The PDK used here is ASAP7 with modified .lib files: the timing, capacitance and power values were changed, while the .lef, .gds and wire RC files are unchanged. All results below are for the modified .lib, and differ from what the original PDK gives.

$ cat config.mk
export PLATFORM = asap7
export DESIGN_NAME = key_entry_lock
export DESIGN_NICKNAME = d
export VERILOG_FILES = /design/src/rtl/key_entry_pkg.sv /design/src/rtl/key_press_edge.sv /design/src/rtl/key_entry_lock.sv
export SDC_FILE = /design/constraint.sdc
export NUM_CORES = 1
export LEC_CHECK = 0
export BC_NLDM_LIB_FILES = /design/modified/asap7sc7p5t_AO_RVT_FF_nldm_211120.lib /design/modified/asap7sc7p5t_INVBUF_RVT_FF_nldm_220122.lib /design/modified/asap7sc7p5t_OA_RVT_FF_nldm_211120.lib /design/modified/asap7sc7p5t_SIMPLE_RVT_FF_nldm_211120.lib /design/modified/asap7sc7p5t_SEQ_RVT_FF_nldm_220123.lib
export BUFFER_PORTS_ARGS = -buffer_cell BUFx4_ASAP7_75t_R
export CORE_ASPECT_RATIO = 0.9
export CORE_MARGIN = 1
export CORE_UTILIZATION = 50
export CORNER = BC
export CTS_CLUSTER_SIZE = 12
export DETAILED_ROUTE_END_ITERATION = 7
export GPL_ROUTABILITY_DRIVEN = 0
export GPL_TIMING_DRIVEN = 0
export PLACE_DENSITY = 0.77
export REMOVE_ABC_BUFFERS = 1
export SLEW_MARGIN = 20
export SYNTH_ARGS = -nofsm -noshare
export SYNTH_HDL_FRONTEND = slang
export SYNTH_SLANG_ARGS = --single-unit
$ cat constraint.sdc
# times in ps, capacitances in fF
create_clock -name clk -period 430 [get_ports clk]
set_clock_uncertainty 10 [all_clocks]
set_input_delay 21.5 -clock clk [delete_from_list [all_inputs] [get_ports clk]]
set_output_delay 21.5 -clock clk [all_outputs]
set_load 10 [all_outputs]
$ cat src/rtl/key_entry_pkg.sv
// Shared definitions for the keypad code-entry lock: one-hot FSM state codes and keypad key codes.
package key_entry_pkg;

    typedef logic [4:0] state_t;

    localparam state_t ST_ENTRY    = 5'b00001;
    localparam state_t ST_CHECK    = 5'b00010;
    localparam state_t ST_UNLOCKED = 5'b00100;
    localparam state_t ST_LOCKOUT  = 5'b01000;
    localparam state_t ST_SET_PW   = 5'b10000;

    localparam logic [3:0] KEY_ENTER = 4'hA;
    localparam logic [3:0] KEY_BACK  = 4'hB;
    localparam logic [3:0] KEY_CLEAR = 4'hC;
    localparam logic [3:0] KEY_SETPW = 4'hD;

    function automatic logic is_digit(input logic [3:0] k);
        return k <= 4'h9;
    endfunction

endpackage

$ cat src/rtl/key_press_edge.sv
// Turns the scanner's level key_valid into a single registered press pulse and
// captures the key code on that pulse.
module key_press_edge (
    input  logic       clk,
    input  logic       reset_p,
    input  logic [3:0] key_value,
    input  logic       key_valid,
    output logic       press,
    output logic [3:0] key
);

    logic kv_d;

    always_ff @(posedge clk) begin
        if (reset_p) begin
            kv_d  <= 1'b0;
            press <= 1'b0;
            key   <= 4'h0;
        end else begin
            kv_d  <= key_valid;
            press <= key_valid & ~kv_d;
            if (key_valid & ~kv_d) begin
                key <= key_value;
            end
        end
    end

endmodule

$ cat src/rtl/key_entry_lock.sv
// Keypad code-entry lock: edits an entry buffer, checks it against the password and drives
// unlock/lockout. Defining KEY_ENTRY_PW_CHANGE_EN enables changing the password while unlocked.
module key_entry_lock
    import key_entry_pkg::*;
#(
    parameter int unsigned         DIGITS        = 4,
    parameter logic [DIGITS*4-1:0] PASSWORD      = 16'h1234,
    parameter int unsigned         UNLOCK_CYCLES = 500_000_000,
    parameter int unsigned         LOCK_CYCLES   = 1_000_000_000,
    parameter int unsigned         MAX_FAIL      = 3
) (
    input  logic                             clk,
    input  logic                             reset_p,
    input  logic [3:0]                       key_value,
    input  logic                             key_valid,
    output logic [DIGITS*4-1:0]              entry,
    output logic [$clog2(DIGITS+1)-1:0]      digit_count,
    output logic                             unlocked,
    output logic                             alarm,
    output logic [$clog2(MAX_FAIL+1)-1:0]    fail_count
);

    localparam int DW = DIGITS * 4;
    localparam int CW = $clog2(DIGITS + 1);
    localparam int FW = $clog2(MAX_FAIL + 1);

    localparam logic [CW-1:0] FULL        = CW'(DIGITS);
    localparam logic [FW-1:0] FAIL_LIMIT  = FW'(MAX_FAIL);
    localparam logic [31:0]   UNLOCK_LOAD = 32'(UNLOCK_CYCLES - 1);
    localparam logic [31:0]   LOCK_LOAD   = 32'(LOCK_CYCLES - 1);

    logic          press;
    logic [3:0]    key;
    state_t        state;
    state_t        state_n;
    logic [31:0]   timer;
    logic [31:0]   timer_n;
    logic [DW-1:0] entry_n;
    logic [DW-1:0] edit_entry;
    logic [DW-1:0] pw_reg;
    logic [CW-1:0] count_n;
    logic [CW-1:0] edit_count;
    logic [FW-1:0] fail_n;
    logic          code_match;

    key_press_edge u_edge (
        .clk       (clk),
        .reset_p   (reset_p),
        .key_value (key_value),
        .key_valid (key_valid),
        .press     (press),
        .key       (key)
    );

`ifdef KEY_ENTRY_PW_CHANGE_EN
    logic [DW-1:0] pw_n;

    always_ff @(posedge clk) begin
        if (reset_p) begin
            pw_reg <= PASSWORD;
        end else begin
            pw_reg <= pw_n;
        end
    end
`else
    assign pw_reg = PASSWORD;
`endif

    // Buffer editing shared by ENTRY and SET_PW; enter and unused codes leave it unchanged.
    always_comb begin
        edit_entry = entry;
        edit_count = digit_count;
        if (press) begin
            if (is_digit(key)) begin
                if (digit_count < FULL) begin
                    edit_entry = (entry << 4) | DW'(key);
                    edit_count = digit_count + CW'(1);
                end
            end else if (key == KEY_BACK) begin
                if (digit_count != '0) begin
                    edit_entry = entry >> 4;
                    edit_count = digit_count - CW'(1);
                end
            end else if (key == KEY_CLEAR) begin
                edit_entry = '0;
                edit_count = '0;
            end
        end
    end

    assign code_match = (digit_count == FULL) && (entry == pw_reg);

    always_comb begin
        state_n = state;
        entry_n = entry;
        count_n = digit_count;
        fail_n  = fail_count;
        timer_n = timer;
`ifdef KEY_ENTRY_PW_CHANGE_EN
        pw_n    = pw_reg;
`endif
        case (state)
            ST_ENTRY: begin
                entry_n = edit_entry;
                count_n = edit_count;
                if (press && key == KEY_ENTER) begin
                    state_n = ST_CHECK;
                end
            end
            ST_CHECK: begin
                entry_n = '0;
                count_n = '0;
                if (code_match) begin
                    state_n = ST_UNLOCKED;
                    fail_n  = '0;
                    timer_n = UNLOCK_LOAD;
                end else begin
                    fail_n = fail_count + FW'(1);
                    if (fail_n == FAIL_LIMIT) begin
                        state_n = ST_LOCKOUT;
                        timer_n = LOCK_LOAD;
                    end else begin
                        state_n = ST_ENTRY;
                    end
                end
            end
            ST_UNLOCKED: begin
                // Expiry is tested first so a press landing on the last cycle is dropped.
                if (timer == '0 || (press && key == KEY_CLEAR)) begin
                    state_n = ST_ENTRY;
                    entry_n = '0;
                    count_n = '0;
                end
`ifdef KEY_ENTRY_PW_CHANGE_EN
                else if (press && key == KEY_SETPW) begin
                    state_n = ST_SET_PW;
                    entry_n = '0;
                    count_n = '0;
                end
`endif
                else begin
                    timer_n = timer - 32'd1;
                end
            end
            ST_LOCKOUT: begin
                if (timer == '0) begin
                    state_n = ST_ENTRY;
                    fail_n  = '0;
                end else begin
                    timer_n = timer - 32'd1;
                end
            end
`ifdef KEY_ENTRY_PW_CHANGE_EN
            ST_SET_PW: begin
                entry_n = edit_entry;
                count_n = edit_count;
                if (press && key == KEY_ENTER && digit_count == FULL) begin
                    pw_n    = entry;
                    state_n = ST_ENTRY;
                    entry_n = '0;
                    count_n = '0;
                end else if (press && key == KEY_CLEAR) begin
                    state_n = ST_ENTRY;
                end
            end
`endif
            default: begin
                state_n = ST_ENTRY;
                entry_n = '0;
                count_n = '0;
            end
        endcase
    end

    always_ff @(posedge clk) begin
        if (reset_p) begin
            state       <= ST_ENTRY;
            entry       <= '0;
            digit_count <= '0;
            fail_count  <= '0;
            timer       <= '0;
            unlocked    <= 1'b0;
            alarm       <= 1'b0;
        end else begin
            state       <= state_n;
            entry       <= entry_n;
            digit_count <= count_n;
            fail_count  <= fail_n;
            timer       <= timer_n;
            unlocked    <= (state_n == ST_UNLOCKED);
            alarm       <= (state_n == ST_LOCKOUT);
        end
    end

endmodule

$ cat asap7_excerpts/config.mk
# Excerpt of asap7/config.mk
# The design's config.mk overrides what is set with ?=.
export DONT_USE_CELLS          = *x1p*_ASAP7* *xp*_ASAP7*
export DONT_USE_CELLS          += SDF* ICG*
export PLACE_DENSITY ?= 0.60
export MIN_ROUTING_LAYER       ?= M2
export MIN_CLK_ROUTING_LAYER   ?= M4
export MAX_ROUTING_LAYER       ?= M7
$ cat asap7_excerpts/tech.lef
# Excerpt of asap7/lef/asap7_tech_1x_201209.lef
LAYER M1
  TYPE ROUTING ;
  DIRECTION VERTICAL ;
  PITCH 0.036 ;
  WIDTH 0.018 ;
END M1
LAYER M2
  TYPE ROUTING ;
  DIRECTION HORIZONTAL ;
  WIDTH 0.018 ;
  PITCH 0.045 0.036 ;
END M2
LAYER M3
  TYPE ROUTING ;
  DIRECTION VERTICAL ;
  PITCH 0.036 ;
  WIDTH 0.018 ;
END M3
LAYER M4
  TYPE ROUTING ;
  DIRECTION HORIZONTAL ;
  PITCH 0.048 ;
  WIDTH 0.024 ;
END M4
LAYER M5
  TYPE ROUTING ;
  DIRECTION VERTICAL ;
  PITCH 0.048 ;
  WIDTH 0.024 ;
END M5
LAYER M6
  TYPE ROUTING ;
  DIRECTION HORIZONTAL ;
  PITCH 0.064 ;
  WIDTH 0.032 ;
END M6
LAYER M7
  TYPE ROUTING ;
  DIRECTION VERTICAL ;
  PITCH 0.064 ;
  WIDTH 0.032 ;
  TYPE ROUTING ;
  DIRECTION VERTICAL ;
END M7
# Excerpt of asap7/lef/asap7sc7p5t_28_R_1x_220121a.lef
SITE asap7sc7p5t
  CLASS CORE ;
  SIZE 0.054 BY 0.270 ;
END asap7sc7p5t
$ cat asap7_excerpts/setRC.tcl
# Excerpt of asap7/setRC.tcl
# Resistance in kohm and capacitance in fF, per um of wire. Final timing uses extracted values instead.
set_layer_rc -layer M2 -resistance 4.62311E-02 -capacitance 1.84542E-01
set_layer_rc -layer M3 -resistance 3.63251E-02 -capacitance 1.53955E-01
set_layer_rc -layer M4 -resistance 2.03083E-02 -capacitance 1.89434E-01
set_layer_rc -layer M5 -resistance 1.93005E-02 -capacitance 1.71593E-01
set_layer_rc -layer M6 -resistance 1.18619E-02 -capacitance 1.76146E-01
set_layer_rc -layer M7 -resistance 1.25311E-02 -capacitance 1.47030E-01
set_wire_rc -signal -resistance 3.23151E-02 -capacitance 1.73323E-01
set_wire_rc -clock -resistance 5.13971E-02 -capacitance 1.44549E-01
$ cat asap7_excerpts/modified/cells.lib
/* modified .lib: these are not the original PDK's values */
/* Excerpt of the modified library that the flow read. Cells: for some kinds of gate, the type with
   the most instances after synthesis of run 1. Some cells of the worst setup path after layout of
   run 1 are included. Delay tables are given for some arcs of that path, cut to the rows and
   columns near its slews and loads. The other tables are samples, cut to their first index points.
   Units and nominal conditions, the same in each file, are given once. Everything else is left out.
   */
/* /design/modified/asap7sc7p5t_AO_RVT_FF_nldm_211120.lib (modified) */
library (asap7sc7p5t_AO_RVT_FF_nldm_211120) {
  delay_model : table_lookup;
  capacitive_load_unit (1,ff);
  leakage_power_unit : "1pW";
  time_unit : "1ps";
  voltage_unit : "1V";
  nom_voltage : 0.77;
  lu_table_template (delay_template_7x7_x1) {
    variable_1 : input_net_transition;
    variable_2 : total_output_net_capacitance;
  }
  cell (AO21x1_ASAP7_75t_R) {
    area : 0.08748;
    leakage_power () {
      value : 87.7562;
    }
    pin (Y) {
      direction : output;
      function : "(A1 * A2) + (B)";
      timing () {
        related_pin : "A1";
        timing_sense : positive_unate;
        timing_type : combinational;
        cell_rise (delay_template_7x7_x1) {
          index_1 ("5, 10, 20");
          index_2 ("0.72, 1.44");
          values ( \
            "9.59829, 11.369", \
            "10.2817, 12.0553", \
            "11.4133, 13.2193" \
          );
        }
      }
    }
    pin (A1) {
      direction : input;
      capacitance : 0.551807;
    }
    pin (A2) {
      direction : input;
      capacitance : 0.564414;
    }
    pin (B) {
      direction : input;
      capacitance : 0.564672;
    }
  }
}
/* /design/modified/asap7sc7p5t_INVBUF_RVT_FF_nldm_220122.lib (modified) */
library (asap7sc7p5t_INVBUF_RVT_FF_nldm_211120) {
  lu_table_template (delay_template_7x7_x1) {
    variable_1 : input_net_transition;
    variable_2 : total_output_net_capacitance;
  }
  cell (BUFx2_ASAP7_75t_R) {
    area : 0.0729;
    leakage_power () {
      value : 93.9369;
    }
    pin (Y) {
      direction : output;
      function : "A";
      timing () {
        related_pin : "A";
        timing_sense : positive_unate;
        timing_type : combinational;
        cell_rise (delay_template_7x7_x1) {
          index_1 ("5, 10");
          index_2 ("1.44, 2.88");
          values ( \
            "10.7797, 12.7225", \
            "12.075, 14.0128" \
          );
        }
      }
    }
    pin (A) {
      direction : input;
      capacitance : 0.640517;
    }
  }
  cell (INVx1_ASAP7_75t_R) {
    area : 0.04374;
    leakage_power () {
      value : 44.6842;
    }
    pin (Y) {
      direction : output;
      function : "!A";
      timing () {
        related_pin : "A";
        timing_sense : negative_unate;
        timing_type : combinational;
        cell_rise (delay_template_7x7_x1) {
          index_1 ("5, 10");
          index_2 ("0.72, 1.44, 2.88");
          values ( \
            "4.58177, 6.32393, 9.73535", \
            "5.88563, 7.80744, 11.2035" \
          );
        }
      }
    }
    pin (A) {
      direction : input;
      capacitance : 0.629019;
    }
  }
}
/* /design/modified/asap7sc7p5t_OA_RVT_FF_nldm_211120.lib (modified) */
library (asap7sc7p5t_OA_RVT_FF_nldm_211120) {
  lu_table_template (delay_template_7x7_x1) {
    variable_1 : input_net_transition;
    variable_2 : total_output_net_capacitance;
  }
  cell (OA211x2_ASAP7_75t_R) {
    area : 0.11664;
    leakage_power () {
      value : 108.771;
    }
    pin (Y) {
      direction : output;
      function : "(A1 * B * C) + (A2 * B * C)";
      timing () {
        related_pin : "A2";
        timing_sense : positive_unate;
        timing_type : combinational;
        cell_fall (delay_template_7x7_x1) {
          index_1 ("5, 10, 20");
          index_2 ("1.44, 2.88");
          values ( \
            "26.7143, 30.0709", \
            "28.269, 31.6123", \
            "31.94, 35.2837" \
          );
        }
      }
    }
    pin (A1) {
      direction : input;
      capacitance : 0.492461;
    }
    pin (A2) {
      direction : input;
      capacitance : 0.519081;
    }
    pin (B) {
      direction : input;
      capacitance : 0.397685;
    }
    pin (C) {
      direction : input;
      capacitance : 0.407008;
    }
  }
}
/* /design/modified/asap7sc7p5t_SIMPLE_RVT_FF_nldm_211120.lib (modified) */
library (asap7sc7p5t_SIMPLE_RVT_FF_nldm_250407) {
  lu_table_template (delay_template_7x7) {
    variable_1 : input_net_transition;
    variable_2 : total_output_net_capacitance;
  }
  power_lut_template (power_template_7x7) {
    variable_1 : input_transition_time;
    variable_2 : total_output_net_capacitance;
  }
  cell (AND4x1_ASAP7_75t_R) {
    area : 0.10206;
    cell_leakage_power : 57.1981;
    leakage_power () {
      value : 57.1981;
    }
    pin (Y) {
      direction : output;
      function : "(A * B * C * D)";
      timing () {
        related_pin : "C";
        timing_sense : positive_unate;
        timing_type : combinational;
        cell_rise (delay_template_7x7) {
          index_1 ("20, 40, 80, 160");
          index_2 ("0.72, 1.44");
          values ( \
            "31.6121, 35.5012", \
            "34.5802, 38.5941", \
            "39.2988, 43.401", \
            "46.4112, 50.7218" \
          );
        }
      }
      internal_power () {
        related_pin : "D";
        rise_power (power_template_7x7) {
          index_1 ("5, 10, 20");
          index_2 ("0.72, 1.44, 2.88");
          values ( \
            "0.344051, 0.350568, 0.361321", \
            "0.335208, 0.341601, 0.35192", \
            "0.325827, 0.331348, 0.340716" \
          );
        }
      }
    }
    pin (A) {
      direction : input;
      capacitance : 0.677318;
    }
    pin (B) {
      direction : input;
      capacitance : 0.632275;
    }
    pin (C) {
      direction : input;
      capacitance : 0.630474;
    }
    pin (D) {
      direction : input;
      capacitance : 0.648958;
    }
  }
  cell (NAND2x1_ASAP7_75t_R) {
    area : 0.08748;
    cell_leakage_power : 53.3066;
    leakage_power () {
      value : 53.3066;
    }
    pin (Y) {
      direction : output;
      function : "(!A) + (!B)";
      timing () {
        related_pin : "A";
        timing_sense : negative_unate;
        timing_type : combinational;
        cell_rise (delay_template_7x7) {
          index_1 ("5, 10");
          index_2 ("0.72, 1.44");
          values ( \
            "6.51415, 8.19605", \
            "7.89094, 9.58289" \
          );
        }
      }
    }
    pin (A) {
      direction : input;
      capacitance : 1.03582;
    }
    pin (B) {
      direction : input;
      capacitance : 1.03733;
    }
  }
  cell (NOR2x1_ASAP7_75t_R) {
    area : 0.08748;
    cell_leakage_power : 35.7809;
    leakage_power () {
      value : 35.7809;
    }
    pin (Y) {
      direction : output;
      function : "(!A * !B)";
      timing () {
        related_pin : "A";
        timing_sense : negative_unate;
        timing_type : combinational;
        cell_fall (delay_template_7x7) {
          index_1 ("80, 160, 320");
          index_2 ("11.52, 23.04");
          values ( \
            "64.8662, 96.6685", \
            "85.2222, 124.922", \
            "112.355, 164.67" \
          );
        }
      }
      internal_power () {
        related_pin : "B";
        rise_power (power_template_7x7) {
          index_1 ("5, 10");
          index_2 ("0.72, 1.44, 2.88");
          values ( \
            "0.664366, 0.679719, 0.692068", \
            "0.647295, 0.660028, 0.676808" \
          );
        }
      }
    }
    pin (A) {
      direction : input;
      capacitance : 1.01318;
    }
    pin (B) {
      direction : input;
      capacitance : 1.0269;
    }
  }
  cell (OR3x1_ASAP7_75t_R) {
    area : 0.08748;
    cell_leakage_power : 55.3331;
    leakage_power () {
      value : 55.3331;
    }
    pin (Y) {
      direction : output;
      function : "(A) + (B) + (C)";
      timing () {
        related_pin : "A";
        timing_sense : positive_unate;
        timing_type : combinational;
        cell_fall (delay_template_7x7) {
          index_1 ("40, 80, 160");
          index_2 ("0.72, 1.44, 2.88");
          values ( \
            "25.2065, 27.7139, 31.8649", \
            "31.4981, 34.0562, 38.2367", \
            "41.0442, 43.7978, 48.1552" \
          );
        }
      }
    }
    pin (A) {
      direction : input;
      capacitance : 0.464123;
    }
    pin (B) {
      direction : input;
      capacitance : 0.435363;
    }
    pin (C) {
      direction : input;
      capacitance : 0.45885;
    }
  }
  cell (XNOR2x2_ASAP7_75t_R) {
    area : 0.16038;
    cell_leakage_power : 98.7936;
    leakage_power () {
      value : 98.7936;
    }
    pin (Y) {
      direction : output;
      function : "(A * B) + (!A * !B)";
      timing () {
        related_pin : "A";
        timing_sense : non_unate;
        timing_type : combinational;
        cell_rise (delay_template_7x7) {
          index_1 ("5, 10, 20");
          index_2 ("1.44, 2.88");
          values ( \
            "15.3441, 17.022", \
            "16.1991, 17.881", \
            "17.6955, 19.3753" \
          );
        }
      }
    }
    pin (A) {
      direction : input;
      capacitance : 1.10388;
    }
    pin (B) {
      direction : input;
      capacitance : 1.03463;
    }
  }
}
/* /design/modified/asap7sc7p5t_SEQ_RVT_FF_nldm_220123.lib (modified) */
library (asap7sc7p5t_SEQ_RVT_FF_nldm_220123) {
  lu_table_template (delay_template_7x7) {
    variable_1 : input_net_transition;
    variable_2 : total_output_net_capacitance;
  }
  power_lut_template (passive_power_template_7x1) {
    variable_1 : input_transition_time;
  }
  cell (DFFHQNx1_ASAP7_75t_R) {
    area : 0.2916;
    leakage_power () {
      value : 155.219;
    }
    pin (QN) {
      direction : output;
      function : "IQN";
      timing () {
        related_pin : "CLK";
        timing_sense : non_unate;
        timing_type : rising_edge;
        cell_rise (delay_template_7x7) {
          index_1 ("5, 10, 20");
          index_2 ("5.76, 11.52, 23.04");
          values ( \
            "60.4299, 79.1011, 114.676", \
            "62.2549, 80.9414, 116.503", \
            "65.2729, 83.9426, 119.516" \
          );
        }
      }
    }
    pin (CLK) {
      direction : input;
      capacitance : 0.454149;
      internal_power () {
        when : "(!D * !QN)";
        fall_power (passive_power_template_7x1) {
          index_1 ("5, 10, 20");
          values ( \
            "0.656944, 0.651641, 0.646922" \
          );
        }
      }
    }
    pin (D) {
      direction : input;
      capacitance : 0.540574;
    }
    ff (IQN,IQNN) {
      clocked_on : "CLK";
      next_state : "!D";
    }
  }
}
Results with the modified .lib:
# After elaboration in Yosys (flattened, before gate mapping)
# Cells that the tools add are included.
# word_totals
word_cells,82
out_inout_bits,23
input_bits,7
regBits,66
# op_classes
addsub,4
magnitude_cmp,2
n_bitwise,4
reduce_logical,11
muxes,30
eq_ne,21
# op_table
operator,count
$mux 32,4
$mux 16,7
$pmux 32 s3,1
$pmux 16 s3,1
$logic_not 32->1,1
$sub 32x1->32 const B,1
$mux 3,7
$pmux 5 s4,1
$eq 16x13->1 const B,1
$or 16x4->16,1
$mux 5,3
$eq 4x4->1 const B,3
$eq 5x3->1 const B,2
$eq 5x4->1 const B,2
$pmux 3 s3,1
$mux 4,2
$ne 2x2->1 const B,4
$ne 4x4->1 const B,2
$ne 3x3->1 const B,2
$reduce_and 6->1,1
$reduce_bool 3->1,2
$eq 5x1->1 const B,1
$eq 5x2->1 const B,1
$le 4x4->1 const B,1
other kinds (16),20

# Longest topological paths before layout
# Gate-level depths: netlist of run 1.
# depth
word_depth,6
mapped_depth,10

# Modules after synthesis
# From an unflattened synthesis of run 1, not the netlist that was laid out.
# unflattened
cells_unflattened,483
hier_area_um2,59.443
# modules_own_cells
module,cells_each,n_inst,area_each_um2,seq_area_each_um2
key_entry_lock,455,1,55.739,16.621
key_press_edge,28,1,3.703,1.750

# Worst setup path after synthesis of run 1
# No wires, ideal clock.
# synth_timing
kind,reg-to-reg
start,register timer[11]
end,register timer[3]
synth_period_minus_slack_ps,312.2
path_buffers,0
slack_ps,117.8
stages_incl_launch_ff,7
t_arrival_ps,289.2
required_ps,407.0
cell_sequence,DFFHQNx1 -> AND5x2 -> AND5x2 -> AND4x2 -> OAI21x1 -> OA211x2 -> OA211x2
# synth_via
elab_chain_len,4
# synth_rtl
element,line,text
"start, declared",key_entry_lock.sv:36,logic [31:0] timer;
"start signal, assigned",key_entry_lock.sv:189,timer <= timer_n;
$logic_not 32->1 *,"key_entry_lock.sv:129, key_entry_lock.sv:146",
$logic_or 1x1->1,key_entry_lock.sv:129,if (timer == '0 || (press && key == KEY_CLEAR)) begin
$ne 2x2->1 (no source line),-,
$reduce_and 4->1 (no source line) *,-,
# Every way passes the cells marked *; elsewhere a longest branch is shown, timed or not.
# A chain may end at the register's enable or synchronous reset.

# Final worst setup path of run 1
# layout_timing
start,register digit_count[0]
end,register timer[25]
# layout_via
elab_chain_len,4
# layout_rtl
element,line,text
"start, declared",key_entry_lock.sv:17,"output logic [$clog2(DIGITS+1)-1:0] digit_count,"
"start signal, assigned",key_entry_lock.sv:187,digit_count <= count_n;
$eq 3x3->1 *,key_entry_lock.sv:91,assign code_match = (digit_count == FULL) && (entry == pw_reg);
$logic_and 1x1->1 *,key_entry_lock.sv:91,
$ne 3x3->1 (no source line) or $mux 32 (tied branches),-,
$reduce_and 4->1 (no source line) or $pmux 32 s3 (tied branches),-,
# Marked as above.

# Cells and area after synthesis of run 1, for the excerpt's cell types
# synth_cell_usage
cell,count,area_um2
DFFHQNx1,63,18.371
AND4x1,49,5.001
INVx1,49,2.143
NOR2x1,35,3.062
BUFx2,34,2.479
AO21x1,27,2.362
OR3x1,24,2.100
NAND2x1,16,1.400
OA211x2,15,1.750
XNOR2x2,3,0.481
other types (26),163,19.858
total,478,59.005

# Worst setup path after layout of run 1, arc by arc
# Extracted parasitics: loads include the wires, and delays are computed at the effective capacitance, not at the whole load.
# layout_path_start
kind,reg-to-reg
launch_clock_arrival_ps,39.1
# layout_arcs
cell,pins,edge_in_out,wire_delay_in_ps,input_slew_ps,fanout,output_load_fF,arc_delay_ps,t_out_ps
DFFHQNx1,CLK -> QN,rise -> rise,0.0,13.3,8,7.92,69.7,108.8
AND4x1,C -> Y,rise -> rise,0.5,65.7,1,0.68,37.4,146.7
AND5x1,E -> Y,rise -> rise,0.0,14.5,1,1.16,42.7,189.4
AND4x1,D -> Y,rise -> rise,0.2,20.2,11,12.29,75.0,264.6
NOR2x1,A -> Y,rise -> fall,2.0,109.9,27,19.73,95.5,362.0
OR3x1,A -> Y,fall -> fall,2.3,144.5,2,1.39,41.7,406.1
OA211x2,A2 -> Y,fall -> fall,0.1,13.8,1,0.64,27.8,434.0
# layout_path_end
t_arrival_ps,434.0
required_ps,456.4
slack_ps,22.4

Results with the modified .lib:
==> results of run 1 <==
[worst paths after layout]
path,start,to,slack (ps),depth (start not counted)
setup reg to reg,digit_count[0],timer[25],22,6
setup / recovery,digit_count[0],timer[25],22,6
hold reg to reg,timer[31],timer[31],30,1
hold / removal,key_value[1],u_edge.key[1],7,3
[registers in the layout, indices dropped and copies added (netlist names)]
signal / cells
u_edge.kv_d: 1
state: 2
u_edge.key: 4
entry: 16
timer: 32
alarm: 1
fail_count: 2
digit_count: 3
unlocked: 1
u_edge.press: 1
[synthesized netlist by cell type (12+ instances only)]
cell | number | area (um2)
AOI211x1 | 20 | 3.50
AND4x1 | 49 | 5.00
BUFx2 | 34 | 2.48
AOI21x1 | 15 | 1.75
NOR2x1 | 35 | 3.06
OA21x2 | 14 | 1.43
OA211x2 | 15 | 1.75
AND3x1 | 33 | 2.89
DFFHQNx1 | 63 | 18.4
NAND2x1 | 16 | 1.40
AND2x2 | 16 | 1.40
AO32x1 | 12 | 1.40
INVx1 | 49 | 2.14
AO21x1 | 27 | 2.36
OR3x1 | 24 | 2.10
[cells in the final DEF (no fill, tap or decap), types with 3 or more instances in the layout]
cell / n
DFFHQNx1: 63
INVx1: 51
AND4x1: 49
BUFx4: 38
NOR2x1: 35
AND3x1: 33
AO21x1: 27
OR3x1: 24
AOI211x1: 20
NAND2x1: 16
AND2x2: 16
OA211x2: 15
AOI21x1: 15
OA21x2: 14
AO32x1: 12
OA22x2: 9
AND5x1: 8
BUFx2: 8
OAI21x1: 6
OR4x1: 5
AND4x2: 3
XNOR2x2: 3
AO221x1: 3
AOI221x1: 3
[power by group]
part           switching, W  internal (W)  leakage, nW
registers        0.00000817      0.000206         10.6
clock network     0.0000791     0.0000759         1.48
logic             0.0000359     0.0000269         27.9
total              0.000123      0.000309         40.0
[worst reg2reg max path: stages (launching register included)]
cell	delay [ps]
DFFHQNx1	70
AND4x1	38
AND5x1	43
AND4x1	75
NOR2x1	97
OR3x1	44
OA211x2	28
[cells by family after synthesis]
kind of cell           after synthesis  synth area share
AO/OA/AOI/OAI                      127             0.269
XOR/XNOR                             4            0.0109
buffers and inverters               83            0.0783
flip-flops                          63             0.311
AND/OR/NAND/NOR                    201             0.331
[stage by stage]
stage	cell area, um2	hold WS [ps]	setup slack [ps]
after floorplan	56.5	3.76	75.0
after global placement	61.6	29.0	20.2
after detailed placement	61.6	28.7	18.7
after CTS	63.9	1.08	23.6
after global routing	64.0	4.49	10.8
final	64.0	7.11	22.4
[cell type report]
type | instances | area (um2) | area share
clock buffers | 13 | 1.56 | 0.0244
clock inverters | 3 | 0.175 | 0.00274
inverters | 49 | 2.14 | 0.0335
multi-input cells | 332 | 36.0 | 0.563
flip-flops and latches | 63 | 18.4 | 0.287
well taps | 74 | 2.16 | 0.0337
repair buffers | 37 | 3.54 | 0.0554
[metal layers]
metal | vias up | wire [um] | track usage
M1 | 1801 | - | -
M2 | 2530 | 476 | 0.224
M3 | 325 | 614 | 0.188
M4 | 37 | 139 | 0.0330
M5 | 0 | 26 | 0.0183
M6 | 0 | 0 | 0
M7 | - | 0 | 0
[timing repair]
action                     in CTS  in global routing
setup buffers                   0                  0
hold buffers                    7                  1
setup endpoints to repair       0                  0
hold endpoints to repair        8                  1
==> out/qor.yml, run 1 <==
outcome:
  status: "finished, final reports clean"
placement:
  dp_hpwl_um: 816
  placed_cells: 547
  io_buffers: 29
worst_setup_path:
  cpLargestDelayFamily: "simple AND/OR/NAND/NOR gates"
  cp_num_buf_inv: 0
  required_ps: 456
  cpMostUsedCell: "AND4x1"
  cpMaxStageDelayCell: "NOR2x1"
  critical_path.max_fanout: 27
  crit_arrival_ps: 434
  max_stage_delay_ps: 95
  crit_type: "reg2reg"
  cp-start-kind: "flop"
  crit_path_cell_trace: "AND4x1 -> AND5x1 -> AND4x1 -> NOR2x1 -> OR3x1 -> OA211x2"
  crit_path_end_kind: "flop"
clock_network:
  htree_levels: 3
  clock-sinks: 63
  numCtsBuffers: 9
  clk_pin_slew_worst_paths_ps: 13
  root_buffer: "BUFx4"
  cts.path.max_buffers: 2
  cts_resized: 0
  clock_latency_ps: 40
  cts_tree: "done"
synth:
  syn-cell-area_um2: 59.0
  ys_warn_count: 1
  synthArstFlopShare: 0
  yosysUniqueCellTypes: 36
  synth.yosys.seq_area_share: 0.311
  syn_inst: 478
  synth_ff_type: "DFFHQNx1"
  ys_ff_latch: 63
  avgSynthCellArea_um2: 0.123
grt:
  grt_pass1_vias: 4248
  grt_pass1_wl_mm: 2.04
  grt.overflow.total: 0
  grt_max_degree: 47
  grt.total_usage: 0.0951
final_layout:
  drive_above_1_share: 0.245
  nNetsFinal: 499
  num_antenna_cells: 0
  n_fill_cell: 571
  area_growth_pct: 8.40
  fin_cells: 571
  fin_util: 0.562
timing:
  finalCritPeriodShare: 0.948
  post-route-min-period_ps: 408
  rsz0062_at_grt: "no"
  fin_setup_tns_ps: 0
  max_clock_freq_mhz: 2450
  hold_viol_final: 0
  slew_headroom: 0.526
  finalSetupViolations: 0
  slew_viol_final: 0
  tightest_slew_ps: 152
floorplan:
  core_um2: 114
  die_w_um: 13.5
  die_y_um: 12.3
  rows: 37
  die_area_um2: 166
  boundaryPins: 30
  initial_core_util: 0.518
route:
  routed_wl_mm: 1.26
  vias: 4693
  drt_iter0_drc: 144
  wl_per_cell_um: 2.20
  viasPerCell: 8.22
  drt_drc_violations_left: 0
  ant_nets: 0
  drtPass1Iterations: 4
run:
  max_cap_violations: 0
power_and_ir_drop:
  power.density_mw_per_mm2: 6750
  total_power_w: 0.000432
  ir_worst_vdd_uv: 2470
  p_leak_nw: 40.0
min_path:
  hp-class: "in2reg"
Power figures use the tool's default switching activity.
==> run 2: changes to the inputs <==
--- a/config.mk
+++ b/config.mk
@@ -5,6 +5,7 @@
 export SDC_FILE = /design/constraint.sdc
 export NUM_CORES = 1
 export LEC_CHECK = 0
+export ABC_AREA = 1
 export BC_NLDM_LIB_FILES = /design/modified/asap7sc7p5t_AO_RVT_FF_nldm_211120.lib /design/modified/asap7sc7p5t_INVBUF_RVT_FF_nldm_220122.lib /design/modified/asap7sc7p5t_OA_RVT_FF_nldm_211120.lib /design/modified/asap7sc7p5t_SIMPLE_RVT_FF_nldm_211120.lib /design/modified/asap7sc7p5t_SEQ_RVT_FF_nldm_220123.lib
 export BUFFER_PORTS_ARGS = -buffer_cell BUFx4_ASAP7_75t_R
 export CORE_ASPECT_RATIO = 0.9
@@ -15,7 +16,7 @@
 export DETAILED_ROUTE_END_ITERATION = 7
 export GPL_ROUTABILITY_DRIVEN = 0
 export GPL_TIMING_DRIVEN = 0
-export PLACE_DENSITY = 0.77
+export PLACE_DENSITY = 0.66
 export REMOVE_ABC_BUFFERS = 1
 export SLEW_MARGIN = 20
 export SYNTH_ARGS = -nofsm -noshare
Results with the modified .lib:
==> out/qor.yml, run 2 <==
route:
  viasPerCell: 6.73
  ant_nets: 0
  drt_drc_violations_left: 0
  drtPass1Iterations: 3
  wl_per_cell_um: 1.76
  drt_iter0_drc: 87
  routed_wl_mm: 1.32
  vias: 5053
synth:
  ys_ff_latch: 63
  avgSynthCellArea_um2: 0.115
  yosysMostFrequentCell: "INVx1"
  synth_area_leader_cell: "DFFHQNx1"
  syn-cell-area_um2: 74.3
  ys_warn_count: 1
  synth.yosys.seq_area_share: 0.247
  synthArstFlopShare: 0
  syn_inst: 645
  synthTopCellsByArea: "DFFHQNx1 25%, AOI21x1 19%, NAND2x1 10%"
  synth_ff_type: "DFFHQNx1"
  synth_top_area_share: 0.247
  yosysUniqueCellTypes: 31
  synth.top_cells.by_count: "127 x INVx1, 119 x AOI21x1, 85 x NAND2x1"
min_path:
  min_to: "u_edge.key[3]"
  hold_start: "key_value[3]"
  hold_depth: 3
  hp-class: "in2reg"
power_and_ir_drop:
  ir_worst_vdd_uv: 2030
  total_power_w: 0.000415
  power.density_mw_per_mm2: 5180
  p_leak_nw: 49.6
worst_setup_path:
  critical_path.max_fanout: 33
  cpLargestDelayFamily: "simple AND/OR/NAND/NOR gates"
  cp_num_buf_inv: 2
  cpMaxStageDelayCell: "AOI22x1"
  cpMostUsedCell: "NAND2x2"
  crit_path_cell_trace: "NAND2x2 -> NOR2x2 -> NAND2x2 -> INVx2 -> NAND2x2 -> NOR2x1 -> AOI22x1 -> NAND2x2 -> INVx2 -> NAND2x1 -> AOI21x1"
  rr_worst_depth: 11
  required_ps: 445
  crit_type: "reg2reg"
  worstSetupStartpoint: "timer[13]"
  r2r-end: "timer[12]"
  rrSetupSlack_ps: 60
  crit_path_end_kind: "flop"
  r2r-start: "timer[13]"
  crit_arrival_ps: 385
  max_stage_delay_ps: 81
  cp-start-kind: "flop"
floorplan:
  boundaryPins: 30
  rows: 42
  initial_core_util: 0.512
  core_um2: 145
  die_y_um: 13.6
  die_area_um2: 201
  die_w_um: 14.8
final_layout:
  area_growth_pct: 7.71
  nNetsFinal: 669
  largest_reg_flops: 32
  fin_util: 0.551
  drive_above_1_share: 0.190
  n_fill_cell: 777
  multi_input_area_um2: 47.3
  fin_area_um2: 80.0
  final_common_cell: "INVx1"
  layout_common_cells: "127 x INVx1, 119 x AOI21x1, 84 x NAND2x1"
  largest-register: "timer"
  num_antenna_cells: 0
  largestRegisters: "timer x32, entry x16, u_edge.key x4"
  seq_area_um2: 18.4
grt:
  grt.total_usage: 0.0842
  grt_max_degree: 57
  grt_pass1_wl_mm: 2.22
  grt_pass1_vias: 4745
  grt.overflow.total: 0
timing:
  slew_headroom: 0.365
  tightest_slew_ps: 203
  finalCritPeriodShare: 0.861
  rsz0062_at_grt: "no"
  post-route-min-period_ps: 370
  hold_viol_final: 0
  max_clock_freq_mhz: 2700
  slew_viol_final: 0
  finalSetupViolations: 0
  fin_setup_tns_ps: 0
clock_network:
  htree_levels: 3
  numCtsBuffers: 9
  clock_latency_ps: 41
  clock-sinks: 63
  cts_resized: 0
  cts_setup_buffers: 0
  root_buffer: "BUFx4"
  clk_pin_slew_worst_paths_ps: 14
  cts_tree: "done"
  cts.path.max_buffers: 2
run:
  max_cap_violations: 0
placement:
  io_buffers: 29
  dpl_cell_area_um2: 77.6
  dp_hpwl_um: 921
outcome:
  status: "finished, final reports clean"
[run 2: cell count changes after synthesis, sizes merged, moves of 11 or more]
cell    before  now
AND2        17    5
AND3        33    0
AND4        52    0
AOI21       15  119
AOI211      20    4
INV         49  135
NAND2       16   95
NAND3        2   33
NOR2        35   56
OA211       15    4
OR3         26    2
XOR2         1   12
[run 2: logic make-up after synthesis]
family | synth area share
and+or+nand+nor | 0.303
DFF | 0.247
xor gates and xnor gates | 0.0432
AOI/OAI and AO/OA | 0.290
buffers and inverters | 0.116
[run 2: area by class of cell]
type                       instances  share of cell area
multi-input combinational        416               0.591
clock inverter                     4             0.00456
clock buffer                      12              0.0195
inverter                         135              0.0753
tap                               84              0.0306
timing repair buffer              37              0.0490
sequential                        63               0.230
[run 2: repair_timing]
| action | CTS | global route |
|---|---|---|
| hold buffers | 6 | 0 |
| endpoints found under the hold margin | 6 | 0 |
| setup endpoints to repair | 0 | 0 |
[run 2: report_power, final]
group	internal [W]	switching (W)	total, W
Sequential	0.000201	0.00000351	0.000205
Clock	0.0000828	0.0000879	0.000171
Combinational	0.0000147	0.0000245	0.0000392
Total	0.000299	0.000116	0.000415
[run 2: metal layers]
| layer | share of wire | vias up | GRT usage | routed length, um |
|---|---|---|---|---|
| M1 | - | 2082 | - | - |
| M5 | 0.015 | 0 | 0.0184 | 20 |
| M3 | 0.50 | 154 | 0.176 | 668 |
| M6 | 0 | 0 | 0 | 0 |
| M7 | 0 | - | 0 | 0 |
| M4 | 0.063 | 23 | 0.0293 | 83 |
| M2 | 0.42 | 2794 | 0.184 | 551 |
[run 2: worst min-delay path, stage by stage]
cell	delay, ps
BUFx2	9
BUFx4	14
OA211x2	25
[run 2: worst max path at each step]
| stage | to | slack (ps) | cells after the start |
|---|---|---|---|
| after floorplan | timer[12] | 116 | 10 |
| after global placement | timer[21] | 65 | 11 |
| after detailed placement | timer[21] | 68 | 11 |
| after CTS | timer[12] | 65 | 11 |
| after global routing | timer[21] | 45 | 11 |
| final | timer[12] | 60 | 11 |
[run 2: stage by stage]
step / setup slack (ps) / instances / hold slack [ps]
detailed placement: 68.2 / 729 / 32.2
finish: 59.8 / 751 / 4.96
global route: 44.7 / 751 / 2.48
CTS: 64.6 / 751 / 3.72
global placement: 65.2 / 727 / 32.2
floorplan: 116 / 614 / 3.76
==> run 3: changes to the inputs <==
==> constraint.sdc (replaced) <==
# times in ps, capacitances in fF
create_clock -name clk -period 430 [get_ports clk]
set_clock_uncertainty 10 [all_clocks]
set_input_delay 64.5 -clock clk [delete_from_list [all_inputs] [get_ports clk]]
set_output_delay 64.5 -clock clk [all_outputs]
set_load 2 [all_outputs]
Results with the modified .lib:
==> out/qor.yml, run 3 (synthesis results as in run 2) <==
final_layout:
  largest_reg_flops: 32
  final_common_cell: "INVx1"
  nNetsFinal: 663
  n_fill_cell: 778
  num_antenna_cells: 0
  largest-register: "timer"
  layout_common_cells: "127 x INVx1, 119 x AOI21x1, 84 x NAND2x1"
  drive_above_1_share: 0.183
  largestRegisters: "timer x32, entry x16, u_edge.key x4"
  area_growth_pct: 7.13
  fin_area_um2: 79.6
route:
  drt_drc_violations_left: 0
  wl_per_cell_um: 1.76
  ant_nets: 0
  drtPass1Iterations: 3
  viasPerCell: 6.66
  routed_wl_mm: 1.31
  drt_iter0_drc: 87
  vias: 4958
floorplan:
  die_y_um: 13.6
  boundaryPins: 30
  initial_core_util: 0.512
  core_um2: 145
  rows: 42
  die_area_um2: 201
  die_w_um: 14.8
clock_network:
  clock-sinks: 63
  cts.path.max_buffers: 2
  cts_resized: 0
  clock_latency_ps: 40
  root_buffer: "BUFx4"
  cts_setup_buffers: 0
  cts_tree: "done"
  ctsHoldBuffers: 0
  clk_pin_slew_worst_paths_ps: 14
  htree_levels: 3
  numCtsBuffers: 9
worst_setup_path:
  r2r-end: "timer[12]"
  crit_end: "timer[12]"
  path_depth: 11
  max_stage_delay_ps: 82
  r2r-start: "timer[13]"
  required_ps: 445
  critical_path.max_fanout: 33
  cpLargestDelayFamily: "simple AND/OR/NAND/NOR gates"
  crit_path_cell_trace: "NAND2x2 -> NOR2x2 -> NAND2x2 -> INVx2 -> NAND2x2 -> NOR2x1 -> AOI22x1 -> NAND2x2 -> INVx2 -> NAND2x1 -> AOI21x1"
  cp-start-kind: "flop"
  rr_worst_depth: 11
  crit_type: "reg2reg"
  cp_num_buf_inv: 2
  worstSetupStartpoint: "timer[13]"
  rrSetupSlack_ps: 61
  cpMaxStageDelayCell: "AOI22x1"
  crit_path_end_kind: "flop"
  crit_arrival_ps: 384
  cpMostUsedCell: "NAND2x2"
grt:
  grt_pass1_vias: 4720
  grt.total_usage: 0.0837
  grt_max_degree: 57
  grt.overflow.total: 0
  grt_pass1_wl_mm: 2.20
timing:
  slew_headroom: 0.373
  max_clock_freq_mhz: 2710
  finalSetupViolations: 0
  slew_viol_final: 0
  finalCritPeriodShare: 0.857
  fin_setup_tns_ps: 0
  post-route-min-period_ps: 369
  hold_viol_final: 0
  fin_ws_ps: 61.3
  rsz0062_at_grt: "no"
  tightest_slew_ps: 201
power_and_ir_drop:
  total_power_w: 0.000412
  power.density_mw_per_mm2: 5170
  ir_worst_vdd_uv: 2020
  p_leak_nw: 49.3
run:
  max_cap_violations: 0
outcome:
  status: "finished, final reports clean"
placement:
  dp_hpwl_um: 921
  dpl_cell_area_um2: 77.6
  pre_cts_slack_ps: 68.2
  io_buffers: 29
min_path:
  hp-class: "in2reg"
## run 3: cell types whose count changed in the layout (fill, tap and decap cells not counted)
cell	before	now
BUFx2	6	0
## run 3: per-layer routing
metal  vias up  routed length (um)  global-route usage  share of wire
M3         148                 661               0.174           0.50
M5           0                  20              0.0184          0.015
M2        2716                 546               0.183           0.42
M6           0                   0                   0              0
M7           -                   0                   0              0
M1        2070                   -                   -              -
M4          24                  83              0.0299          0.063
## run 3: through the flow
stage                      util  cells  hold WS [ps]
after floorplan               -    614          32.8
after global placement    0.531    727          33.5
after detailed placement  0.535    729          34.9
after CTS                 0.548    745          29.7
after global routing      0.548    745          28.1
final                     0.548    745          31.0
## run 3: how the worst min path moves through the flow
stage	startpoint	to	slack, ps	depth (start not counted)
2_1_floorplan	fail_count[1]	fail_count[1]	33	2
3_3_place_gp	fail_count[1]	fail_count[1]	33	2
3_5_place_dp	fail_count[1]	fail_count[1]	35	2
4_1_cts	key_valid	u_edge.kv_d	30	2
5_1_grt	key_valid	u_edge.kv_d	28	2
6_report	key_valid	u_edge.kv_d	31	2
## run 3: area by class of cell
cell class                      instances  area (um2)  share of cell area
Clock buffer                           12        1.56              0.0196
Tap cell                               84        2.45              0.0308
Multi-Input combinational cell        416        47.3               0.595
Sequential cell                        63        18.4               0.231
Timing Repair Buffer                   31        3.48              0.0438
Inverter                              135        6.02              0.0757
Clock inverter                          4       0.365             0.00458
## run 3: worst reg2reg max path, delay by kind of cell (launching register included)
kind                   cells  stage delay (ps)
DFF                        1               64
and+or+nand+nor            7              145
buffers and inverters      2               46
AOI/OAI and AO/OA          2               89
## run 3: power by group
| part | leakage (nW) | switching (W) | internal [W] |
|---|---|---|---|
| Sequential | 10.6 | 0.00000351 | 0.000201 |
| Combinational | 36.9 | 0.0000217 | 0.0000139 |
| Clock | 1.78 | 0.0000884 | 0.0000828 |
